==> src/rtl/fp_operand_loader.sv <==
// Assembles four 32-bit words into an IEEE-754 double pair (a, b) for the adder stage.
// Define FP_CLASSIFY_EN to add the registered a_class/b_class outputs.
module fp_operand_loader #(
  parameter int unsigned TIMEOUT_CYCLES = 255
) (
  input  logic        clk,
  input  logic        rst,
  input  logic [31:0] in_data,
  input  logic        in_valid,
  output logic        in_ready,
  output logic [63:0] a,
  output logic [63:0] b,
  output logic        out_valid,
  input  logic        out_ready,
  output logic        err_timeout
`ifdef FP_CLASSIFY_EN
  ,
  output logic [2:0]  a_class,
  output logic [2:0]  b_class
`endif
);

  typedef enum logic [1:0] {IDLE = 2'd0, LOAD = 2'd1, FULL = 2'd2} state_e;

  state_e           state_q;
  logic [1:0]       cnt_q;
  logic [7:0]       idle_q, idle_d;
  logic [2:0][31:0] buf_q;
  logic [63:0]      a_q, b_q, a_d, b_d;
  logic             ov_q, ir_q, err_q;
  logic             accept, timeout, last_word;

  assign accept    = in_valid && ir_q;
  assign last_word = (state_q == LOAD) && accept && (cnt_q == 2'd3);
  assign idle_d    = idle_q + 8'd1;
  // An accepted word wins over an expiring counter.
  assign timeout   = (state_q == LOAD) && !accept && (idle_d == 8'(TIMEOUT_CYCLES));
  // Partial words live in a shadow buffer so a/b only change when a pair completes.
  assign a_d = {buf_q[1], buf_q[0]};
  assign b_d = {in_data, buf_q[2]};

  always_ff @(posedge clk or posedge rst) begin
    if (rst) begin
      state_q <= IDLE;
      cnt_q   <= 2'd0;
      idle_q  <= 8'd0;
      buf_q   <= '0;
      a_q     <= '0;
      b_q     <= '0;
      ov_q    <= 1'b0;
      ir_q    <= 1'b0;
      err_q   <= 1'b0;
    end else begin
      err_q <= 1'b0;
      case (state_q)
        IDLE: begin
          ir_q <= 1'b1;
          if (accept) begin
            buf_q[0] <= in_data;
            cnt_q    <= 2'd1;
            idle_q   <= 8'd0;
            state_q  <= LOAD;
          end
        end
        LOAD: begin
          ir_q <= 1'b1;
          if (accept) begin
            idle_q <= 8'd0;
            if (cnt_q == 2'd3) begin
              a_q     <= a_d;
              b_q     <= b_d;
              ov_q    <= 1'b1;
              ir_q    <= 1'b0;
              cnt_q   <= 2'd0;
              state_q <= FULL;
            end else begin
              buf_q[cnt_q] <= in_data;
              cnt_q        <= cnt_q + 2'd1;
            end
          end else if (timeout) begin
            cnt_q   <= 2'd0;
            idle_q  <= 8'd0;
            err_q   <= 1'b1;
            state_q <= IDLE;
          end else begin
            idle_q <= idle_d;
          end
        end
        FULL: begin
          if (out_ready) begin
            ov_q    <= 1'b0;
            ir_q    <= 1'b1;
            state_q <= IDLE;
          end
        end
        default: begin
          state_q <= IDLE;
          cnt_q   <= 2'd0;
          idle_q  <= 8'd0;
          ov_q    <= 1'b0;
          ir_q    <= 1'b1;
        end
      endcase
    end
  end

  assign in_ready    = ir_q;
  assign a           = a_q;
  assign b           = b_q;
  assign out_valid   = ov_q;
  assign err_timeout = err_q;

`ifdef FP_CLASSIFY_EN
  logic [2:0] ac_q, bc_q;

  // 000 zero, 001 subnormal, 010 normal, 011 inf, 100 qNaN, 101 sNaN
  function automatic logic [2:0] fp_class(input logic [63:0] v);
    logic [10:0] ex;
    logic [51:0] mt;
    ex = v[62:52];
    mt = v[51:0];
    if (ex == 11'd0)        return (mt == '0) ? 3'b000 : 3'b001;
    else if (ex == 11'h7FF) return (mt == '0) ? 3'b011 : (mt[51] ? 3'b100 : 3'b101);
    else                    return 3'b010;
  endfunction

  always_ff @(posedge clk or posedge rst) begin
    if (rst) begin
      ac_q <= 3'b000;
      bc_q <= 3'b000;
    end else if (last_word) begin
      ac_q <= fp_class(a_d);
      bc_q <= fp_class(b_d);
    end
  end

  assign a_class = ac_q;
  assign b_class = bc_q;
`endif

endmodule

==> config.mk <==
export PLATFORM = asap7
export DESIGN_NAME = fp_operand_loader
export DESIGN_NICKNAME = d
export VERILOG_FILES = /design/src/rtl/fp_operand_loader.sv
export SDC_FILE = /design/constraint.sdc
export NUM_CORES = 1
export LEC_CHECK = 0
export ABC_AREA = 1
export BUFFER_PORTS_ARGS = -buffer_cell BUFx2_ASAP7_75t_R
export CAP_MARGIN = 20
export CORE_MARGIN = 1
export CORE_UTILIZATION = 40
export CORNER = BC
export DETAILED_ROUTE_END_ITERATION = 12
export PLACE_DENSITY_LB_ADDON = 0.05
export SYNTH_ARGS = -nofsm -noshare
export SYNTH_HDL_FRONTEND = slang
export SYNTH_SLANG_ARGS = --single-unit
==> constraint.sdc <==
# times in ps, capacitances in fF
create_clock -name clk -period 700 [get_ports clk]
set_clock_uncertainty 15 [all_clocks]
set_input_delay 105 -clock clk [delete_from_list [all_inputs] [get_ports clk]]
set_output_delay 105 -clock clk [all_outputs]
set_load 2 [all_outputs]
After elaboration in Yosys (flattened, before gate mapping)
Index checks and enable logic that the tools add are counted.

word-level totals
  flip-flop bits (word level) = 239
  output and inout bits = 131

operators by class
  add/subtract/negate cells = 2
  magnitude comparators = 2
  equality and inequality tests = 11
  mux-type cells = 31
  bitwise operators = 3
  reductions and logical operators = 14

operators with widths
  operator               count
  $mux W32               4
  $bwmux W96             1
  $demux W32 S2          1
  $pmux W32 S2           1
  $mux W8                3
  $pmux W8 S3            1
  $mux W2                7
  $pmux W2 S3            2
  $reduce_and A4 Y1      3
  $mux W1                9
  $reduce_and A3 Y1      3
  $add A8 B1 Y8 const B  1
  $eq A8 B8 Y1 const B   1
  $ne A2 B2 Y1 const B   4
  $eq A2 B2 Y1 const B   2
  $logic_and A1 B1 Y1    4
  $lt A2 B3 Y1 const B   1
  $ne A3 B2 Y1 const B   1
  $ne A3 B3 Y1 const B   1
  $not A1 Y1             3
  $pmux W1 S3            1
  $add A2 B1 Y2 const B  1
  $eq A2 B1 Y1 const B   1
  $ge A2 B1 Y1 const B   1
  other kinds (6)        6

Logic depth before layout (Yosys ltp)
Gate-level depths: netlist of the first run.

  depth in word-level cells = 8
  depth in mapped cells = 10

Worst setup path after synthesis of the first run
OpenSTA, ideal clock, no wires.

  path type = input -> register
  from = in in_valid
  to = reg buf_q (netlist bit a_d[62])
  setup time = 14.6 ps
  arrival time = 223.8 ps
  path slack = 446.5 ps
  stages on the path = 7
  path buffers = 2
  cell sequence = NAND2x2 > NOR2x2 > BUFx6f > AND2x4 > NAND2x2 > BUFx6f > OA21x2

between the ends
  cells in the longest elaborated chain, start to end = 2

ends and longest elaborated chain
  element                        RTL line  RTL
  start, declared                9         input logic in_valid,
  $logic_and A1 B1 Y1            33        assign accept = in_valid && ir_q;
  $reduce_and A3 Y1 (no line)    --
  end signal, assigned by index  77        buf_q[cnt_q] <= in_data;
  end, declared                  28        logic [2:0][31:0] buf_q;

No other way between the ends.
A chain may end at the register's enable or synchronous reset.

Worst setup path in the final report of the first run
  from = reg state_q[0]
  to = reg a_q[1], in the netlist a[1]

between the ends
  cells in the longest elaborated chain, start to end = 2

ends and longest elaborated chain
  element                      RTL line  RTL
  start, declared              25        state_e state_q;
  start signal, assigned       44        state_q <= IDLE;
  start signal, assigned       62        state_q <= LOAD;
  start signal, assigned       75        state_q <= FULL;
  $eq A2 B1 Y1                 55        case (state_q)
  $reduce_and A3 Y1 (no line)  --
  end signal, assigned         48        a_q <= '0;
  end signal, assigned         70        a_q <= a_d;
  end, declared                29        logic [63:0] a_q, b_q, a_d, b_d;

No other way between the ends.

==> flow_summary.ini, run 1 <==
[run_status]
status = finished clean

[synthesis]
syn_inst = 962
synth.most_common_cell = DFFASRHQNx1
yosysSeqAreaShare_pct = 59.8
yosys_warnings = 1
synth-adder-area-share_pct = 0
ys_ff_latch = 239
synth-simple-area-share_pct = 15.7
synth_common_cells = DFFASRHQNx1 (239), INVx1 (153), NAND2x1 (133)
synthDistinctLibCells = 30
avgSynthCellArea_um2 = 0.157
synthArstFlopShare_pct = 100
yosysTopAreaCell = DFFASRHQNx1
synth_xor_area_share_pct = 0.423
synth_comb_area_leader = simple AND/OR/NAND/NOR gates
yosysTopAreaCellShare_pct = 59.8
synth_compound_area_share_pct = 15.6
syn_area_um2 = 152
yosys-top-cells-area = DFFASRHQNx1 (60%), OA21x2 (8.4%), NAND2x1 (7.7%)
synth-main-ff-cell = DFFASRHQNx1

[clocking]
numCtsBuffers = 29
postCtsSetupBuffers = 0
cts_tree = built
cts_resized = 0
cts_sinks = 239
clock_latency_ps = 73
root_buffer = BUFx4
htreeDepth = 1
holdBufCountCts = 0
clockBufferDepth = 3
clkTransAtPathRegs_ps = 12

[route]
wl_per_cell_um = 2.01
firstDrtPassIters = 4
wl_m4_um = 276
drt_wl_total_um = 3030
first_iter_violations = 181
ant_nets = 0
num_vias = 9608
viasPerCell = 6.36
m3WireLength_um = 1380
wl_m2_um = 1280
drc_errors = 0

[timing]
finalCritPeriodShare_pct = 65.4
fin_ws_ps = 242
slew_viol_final = 0
final.min_clock_period_ps = 458
slew_headroom_pct = 22.3
tightest_slew_ps = 249
grt_setup_unrepaired = false
setup_violations = 0
setup-tns-final_ps = 0
whs_ps = 25.9
fmaxAchievable_ghz = 2.18
hold_viol_final = 0

[flow_run]
maxCapViolations = 0

[finish]
area_growth_syn_to_layout_pct = 18.5
fin_area_um2 = 180
antenna-diode-count = 0
regArea_um2 = 90.6
fillers = 2026
finalNetCount = 1391
multiInputGateArea_um2 = 48.2
layout.cells.non_filler = 1510
layout-drive-gt1-share_pct = 27.0

[floorplanning]
dieArea_um2 = 461
core-area_um2 = 372
die_w_um = 21.5
rows = 71
pin_count = 167
die_height_um = 21.5
start_util_pct = 40.8

[global_routing]
grt_overflow = 0
grt_pass1_vias = 8603
grtUsageTotal_pct = 8.00
grt_first_pass_wirelength_um = 4760
grt_max_degree = 115

[critical_path]
required_ps = 741
crit_path_max_fanout = 92
r2r_cells = 7
crit_path_end = a[1]$_DFFE_PP0P_
reg2reg_slack_ps = 242
endpoint_kind = flop
critical_path_arrival_ps = 499
worstReg2RegStart = state_q[0]$_DFFE_PP0P_
cp-start-kind = flop
r2r-end = a[1]$_DFFE_PP0P_
path_class = reg -> reg
cp-startpoint = state_q[0]$_DFFE_PP0P_

[placement]
pre_cts_ws_ps = 219
dpl.hpwl_um = 1960
placed_cells = 1466
io_buffers = 166
place_area_um2 = 173
gp_congestion = 0.531

[pwr]
powerDensity_mw_per_mm2 = 12500
ir_drop_v = 0.00285
leakage_nw = 77.3

[worst_hold_path]
hold_path.class = in -> async
[final cells by class]
class | instances | share of cell area [%]
clock inverter | 1 | 0.0406
tap | 142 | 2.31
inverter | 159 | 3.98
sequential | 239 | 50.5
clock buffer | 43 | 3.44
timing repair buffer | 173 | 7.14
multi-input combinational | 514 | 26.8
tie | 239 | 5.82
[cell usage in the layout, fill, tap and decap left out, types with 2 or more instances in the layout]
cell type and count:
AND2x2 2, AND2x4 2, AND3x1 39, AO21x1 106, AO21x2 4, AOI21x1 4
BUFx2 177, BUFx3 5, BUFx4 3, BUFx6f 2, BUFx8 29, DFFASRHQNx1 239
INVx1 152, INVx2 2, INVx3 5, NAND2x1 132, NAND2x2 6, NOR2x1 78
OA21x2 124, OAI21x1 6, TIEHIx1 239, XOR2x2 3
[sequential cells by signal, indices dropped and copies added (netlist names)]
name,flops
a,64
a_d,64
b,64
b_d,32
idle_q,8
cnt_q,2
state_q,2
err_timeout,1
in_ready,1
out_valid,1
[metrics by stage]
stage,utilization [%],power [mW]
final,48.3,2.25
after global routing,48.3,2.34
after CTS,48.3,2.27
after detailed placement,46.6,1.87
after global placement,46.6,1.87
after floorplan,-,1.68
[worst min-delay path by stage]
stage	slack, ps	start	end
4_1_cts	24	rst	b[10]$_DFFE_PP0P_
5_1_grt	19	rst	b[10]$_DFFE_PP0P_
2_1_floorplan	28	cnt_q[1]$_DFFE_PP0P_	cnt_q[1]$_DFFE_PP0P_
6_report	26	rst	b[10]$_DFFE_PP0P_
3_5_place_dp	30	cnt_q[1]$_DFFE_PP0P_	cnt_q[1]$_DFFE_PP0P_
3_3_place_gp	30	cnt_q[1]$_DFFE_PP0P_	cnt_q[1]$_DFFE_PP0P_
[worst max-delay path: stages, from the launching register on]
cell	delay [ps]
DFFASRHQNx1	55
INVx3	12
NAND2x2	14
NOR2x2	49
AND2x4	61
INVx4	86
BUFx3	49
AO21x1	20
[cell families (layout without fill, tap and decap cells)]
kind of cell              count (synthesis)  in the layout
buffers and inverters                   208            376
other                                     1            239
DFF                                     239            239
xor gates and xnor gates                  4              4
and+or+nand+nor                         265            265
AOI/OAI and AO/OA                       245            245
[routing by layer]
layer  part of all wire, %  GRT usage, %  vias up
M2                      42          20.4     5453
M4                     9.1          2.43      127
M7                       0             0        -
M3                      46          14.9      501
M6                       0             0        0
M1                       -             -     3527
M5                     3.2          1.76        0
[power breakdown]
group          switching [mW]  internal (mW)  leakage, nW
Combinational           0.450          0.426         44.0
Clock                   0.176          0.218         5.17
Sequential              0.129          0.850         28.2
(Power assumes the default switching activity.)
==> run 2: changes to the inputs <==
- ABC_AREA: 1 -> 0
- clock period: 700 -> 410 ps (I/O delays scaled with it)
==> run 2 against run 1 <==
  * The run now ends with max-slew violations unresolved
  * Wire length is 17% higher
  * Critical endpoint is now a[20]$_DFFE_PP0P_
  * Cell area up 5.9%
  * Combinational power increased by 62%
  * Power up 63%
==> flow_summary.ini, run 2 <==
[run_status]
status = complete, but fails checks
violations = max-slew violations

[pwr]
ir_drop_v = 0.00559
switching_share_pct = 33.3
powerDensity_mw_per_mm2 = 19200
seq_power_share_pct = 41.5
p_sw_mw = 1.22
leakage_nw = 96.9
comb_power_share_pct = 38.9
p_int_mw = 2.44
p_clk_share_pct = 19.6

[synthesis]
avgSynthCellArea_um2 = 0.151
yosysTopAreaCell = DFFASRHQNx1
yosys_warnings = 1
synthArstFlopShare_pct = 100
synth-main-ff-cell = DFFASRHQNx1
yosysTopAreaCellShare_pct = 58.4
yosys-top-cells-area = DFFASRHQNx1 (58%), OA21x2 (13%), INVx1 (5.9%)
yosysSeqAreaShare_pct = 58.4
syn_area_um2 = 155
syn_inst = 1026
synth.most_common_cell = DFFASRHQNx1
ys_ff_latch = 239
synthDistinctLibCells = 30
synth_common_cells = DFFASRHQNx1 (239), INVx1 (209), OA21x2 (195)

[timing]
finalCritPeriodShare_pct = 77.7
setup-tns-final_ps = 0
setup_violations = 0
final.min_clock_period_ps = 319
grt_setup_unrepaired = false
fmaxAchievable_ghz = 3.14
tightest_slew_ps = 333
slew_headroom_pct = -3.99
hold_viol_final = 0
slew_viol_final = 29

[floorplanning]
die_w_um = 21.7
core-area_um2 = 382
rows = 72
pin_count = 167
dieArea_um2 = 471
start_util_pct = 40.6
die_height_um = 21.7

[finish]
multiInputGateArea_um2 = 49.2
antenna-diode-count = 0
regArea_um2 = 90.6
area_growth_syn_to_layout_pct = 22.5
layout.cells.non_filler = 1643
fillers = 2130
final_cell_mix = BUFx2 (256), DFFASRHQNx1 (239), TIEHIx1 (239), INVx1 (208), OA21x2 (195)
finalNetCount = 1519
final_common_cell = BUFx2
layout-drive-gt1-share_pct = 34.8
fin_area_um2 = 190

[critical_path]
critical_path_arrival_ps = 364
cp-start-kind = flop
crit_path_max_fanout = 101
endpoint_kind = flop
path_class = reg -> reg
required_ps = 455

[global_routing]
grt_max_degree = 129
grt_first_pass_wirelength_um = 5480
grt_overflow = 0
grtUsageTotal_pct = 8.83
grt_pass1_vias = 10011

[clocking]
htreeDepth = 1
cts_tree = built
numCtsBuffers = 28
clkTransAtPathRegs_ps = 12
clockBufferDepth = 3
cts_sinks = 239
clock_latency_ps = 75
root_buffer = BUFx4
cts_resized = 0

[route]
viasPerCell = 6.73
drt_wl_total_um = 3530
firstDrtPassIters = 4
wl_per_cell_um = 2.15
first_iter_violations = 264
num_vias = 11050
drc_errors = 0
ant_nets = 0

[placement]
dpl.hpwl_um = 2090
place_area_um2 = 178
placed_cells = 1518
gp_congestion = 0.538
io_buffers = 166

[flow_run]
maxCapViolations = 0

[worst_hold_path]
hold_path.class = in -> async
## run 2: cell types whose count changed after synthesis, moves of 5 or more
cell	before	now
AO221x1	0	5
OR3x1	0	68
AND4x1	0	6
BUFx12f	6	1
BUFx2	19	47
OA21x2	124	195
INVx1	153	209
NOR2x1	78	6
AO21x1	106	99
NAND2x2	5	0
AOI21x1	4	33
OAI21x1	6	1
NAND2x1	133	36
## run 2: metrics by stage
stage	utilization, %	worst slack (ps)	total power, mW	hold WS [ps]
detailed placement	46.5	122	2.95	23.8
floorplan	-	111	2.71	22.1
CTS	49.6	124	3.68	0.0448
global placement	46.5	122	2.94	23.5
global route	49.8	113	3.79	0.673
finish	49.8	91.4	3.66	1.86
## run 2: worst max-delay path, stage by stage, from the launching register on
cell and delay (ps):
DFFASRHQNx1 55, INVx1 20, OR5x2 49, BUFx6f 28, AND3x1 43, AOI21x1 10
## run 2: layer usage
layer | vias to the layer above | wire length (um) | part of all wire [%] | global-route usage [%]
M2 | 6403 | 1430 | 40 | 21.3
M7 | - | 0 | 0 | 0
M4 | 126 | 268 | 7.6 | 2.27
M1 | 3970 | - | - | -
M5 | 0 | 100 | 2.8 | 1.92
M3 | 551 | 1740 | 49 | 17.8
M6 | 0 | 0 | 0 | 0
## run 2: power groups by stage
| stage | clock network, mW | registers (mW) | logic [mW] |
|---|---|---|---|
| 2_1_floorplan | 0 | 1.53 | 1.18 |
| 3_3_place_gp | 0 | 1.54 | 1.41 |
| 3_5_place_dp | 0 | 1.54 | 1.41 |
| 4_1_cts | 0.725 | 1.52 | 1.43 |
| 5_1_grt | 0.753 | 1.53 | 1.50 |
| 6_report | 0.717 | 1.52 | 1.42 |
## run 2: kinds of logic (layout without fill, tap and decap cells)
| group | count (synthesis) | count (layout) | share of synthesized area, % |
|---|---|---|---|
| AOI/OAI and AO/OA | 339 | 339 | 22.0 |
| and+or+nand+nor | 164 | 164 | 9.50 |
| xor gates and xnor gates | 1 | 1 | 0.103 |
| other | 1 | 239 | 0.0282 |
| DFF | 239 | 239 | 58.4 |
| buffers and inverters | 282 | 517 | 9.97 |
## run 2: repair_timing
item,CTS,global route
endpoints found under the hold margin,85,14
setup buffers,0,0
hold buffers,68,11
## run 2: cell type report
type | count | share of cell area [%]
repair buffers | 261 | 10.3
inverters | 210 | 4.87
well taps | 144 | 2.21
multi-input cells | 504 | 25.9
tie cells | 239 | 5.50
flip-flops and latches | 239 | 47.6
clock buffers | 46 | 3.56
## run 2: path summary, 6_finish.rpt
path	start	endpoint	slack [ps]	cells after the start
worst max-delay path	state_q[1]$_DFFE_PP0P_	a[20]$_DFFE_PP0P_	91	5
worst min-delay path	rst	a[55]$_DFFE_PP0P_	2	4
worst max register to register	state_q[1]$_DFFE_PP0P_	a[20]$_DFFE_PP0P_	91	5
worst min register to register	out_valid$_DFFE_PP0P_	out_valid$_DFFE_PP0P_	24	1
max in group asynchronous	rst	b_d[5]$_DFFE_PP0P_	207	5
min in group clk	in_data[11]	b_d[11]$_DFFE_PP0P_	13	4
==> run 3: changes to the inputs <==
- clock period: 410 -> 311 ps (I/O delays scaled with it)
==> run 3 against run 2 <==
  * Sequential cell count is the same
  * Global-route usage grew 0.31 points
  * Combinational power grew 37%
  * The run now ends clean
==> flow_summary.ini, run 3 (same netlist as run 2, synthesis figures left out) <==
[finish]
regArea_um2 = 90.6
final_cell_mix = BUFx2 (306), DFFASRHQNx1 (239), TIEHIx1 (239), INVx1 (208), OA21x2 (195)
multiInputGateArea_um2 = 49.2
finalNetCount = 1581
post-route-util_pct = 51.2
layout.cells.non_filler = 1706
final_common_cell = BUFx2
antenna-diode-count = 0
layout-drive-gt1-share_pct = 37.4
area_growth_syn_to_layout_pct = 26.0
fillers = 2116

[worst_hold_path]
hold_path_depth = 5
hold_path.class = in -> reg
hold_start = in_valid
holdPathEnd = cnt_q[0]$_DFFE_PP0P_

[placement]
io_buffers = 166
gp_congestion = 0.532
placed_cells = 1527
dpl.hpwl_um = 2220

[pwr]
p_total_mw = 4.95
leakage_nw = 102
ir_drop_v = 0.00826
powerDensity_mw_per_mm2 = 25300

[critical_path]
cp-start-kind = flop
required_ps = 353
worstPathCellList = INVx1, OR5x2, BUFx6f, AND3x1, AOI21x1
worstReg2RegStart = state_q[1]$_DFFE_PP0P_
r2r_cells = 5
crit_path_top_delay_cell = DFFASRHQNx1
critical_path_arrival_ps = 323
endpoint_kind = flop
path_class = reg -> reg
r2r-end = a[15]$_DFFE_PP0P_
reg2reg_slack_ps = 30
crit_path_max_fanout = 67
cp_slowest_stage_delay_ps = 55

[global_routing]
grt_first_pass_wirelength_um = 5650
grt_pass1_vias = 10423
grtUsageTotal_pct = 9.13
grt_max_degree = 68
grt_overflow = 0

[clocking]
root_buffer = BUFx4
postCtsSetupBuffers = 0
cts_tree = built
clkTransAtPathRegs_ps = 12
clock_latency_ps = 73
htreeDepth = 1
clockBufferDepth = 3
cts_sinks = 239
numCtsBuffers = 29

[floorplanning]
die_height_um = 21.7
die_w_um = 21.7
core-area_um2 = 382
pin_count = 167
dieArea_um2 = 471
start_util_pct = 40.6
rows = 72

[timing]
slew_viol_final = 0
grt_setup_unrepaired = false
slew_headroom_pct = 44.4
fmaxAchievable_ghz = 3.56
final.min_clock_period_ps = 281
setup-tns-final_ps = 0
finalCritPeriodShare_pct = 90.3
hold_viol_final = 0
setup_violations = 0
tightest_slew_ps = 178

[route]
first_iter_violations = 265
drt_wl_total_um = 3620
viasPerCell = 6.59
drc_errors = 0
num_vias = 11250
firstDrtPassIters = 4
ant_nets = 0
wl_per_cell_um = 2.12

[flow_run]
maxCapViolations = 0

[run_status]
status = finished clean
[run 3: changes by cell type in the layout (fill, tap and decap cells not counted)]
| cell | delta |
|---|---|
| BUFx2 | +50 |
| BUFx6f | +5 |
| BUFx3 | +4 |
| BUFx12 | +2 |
| BUFx8 | +1 |
| INVx3 | +1 |
[run 3: critical path: cells and delay by family (launching register included)]
family                 cells  cell delay [ps]
buffers and inverters      2               45
DFF                        1               55
AOI/OAI and AO/OA          1                9
and+or+nand+nor            2               87
[run 3: how the worst max path moves through the flow]
stage | endpoint | cells past startpoint | from | slack (ps)
6_report | a[15]$_DFFE_PP0P_ | 5 | state_q[1]$_DFFE_PP0P_ | 30
5_1_grt | a[15]$_DFFE_PP0P_ | 5 | state_q[1]$_DFFE_PP0P_ | 36
4_1_cts | a_d[21]$_DFFE_PP0P_ | 7 | cnt_q[0]$_DFFE_PP0P_ | 49
3_5_place_dp | b_d[13]$_DFFE_PP0P_ | 5 | in_valid | 63
3_3_place_gp | a[14]$_DFFE_PP0P_ | 6 | in_valid | 63
2_1_floorplan | a[0]$_DFFE_PP0P_ | 1 | rst | 27
[run 3: power by group]
part / total (mW) / internal (mW) / switching, mW
Combinational: 1.95 / 0.933 / 1.01
Clock: 1.00 / 0.589 / 0.411
Sequential: 2.00 / 1.80 / 0.208
Total: 4.95 / 3.32 / 1.63
[run 3: cell type report]
| type | instances | area share [%] |
|---|---|---|
| clock buffers | 47 | 3.71 |
| clock inverters | 1 | 0.0373 |
| inverters | 210 | 4.73 |
| multi-input cells | 504 | 25.2 |
| flip-flops and latches | 239 | 46.3 |
| well taps | 144 | 2.15 |
| tie cells | 239 | 5.34 |
| repair buffers | 322 | 12.5 |
[run 3: timing repair]
| action | 4_1_cts | 5_1_grt |
|---|---|---|
| hold buffers | 130 | 1 |
| resized for setup | 0 | 0 |
| setup endpoints to repair | 0 | 0 |
| hold endpoints to repair | 187 | 1 |
[run 3: routing by layer]
metal	vias up	wire (um)	GRT usage [%]
M1	4095	-	-
M2	6499	1470	21.9
M3	536	1780	18.6
M4	120	259	2.18
M5	0	107	1.99
M6	0	0	0
M7	-	0	0
[run 3: per-stage QoR]
step / setup slack, ps / hold slack (ps) / cell area (um2)
floorplan: 26.6 / 22.1 / 166
global placement: 62.9 / 23.7 / 179
detailed placement: 62.5 / 23.9 / 179
CTS: 49.0 / 0.365 / 196
global route: 35.9 / 6.31 / 196
finish: 30.2 / 11.0 / 196
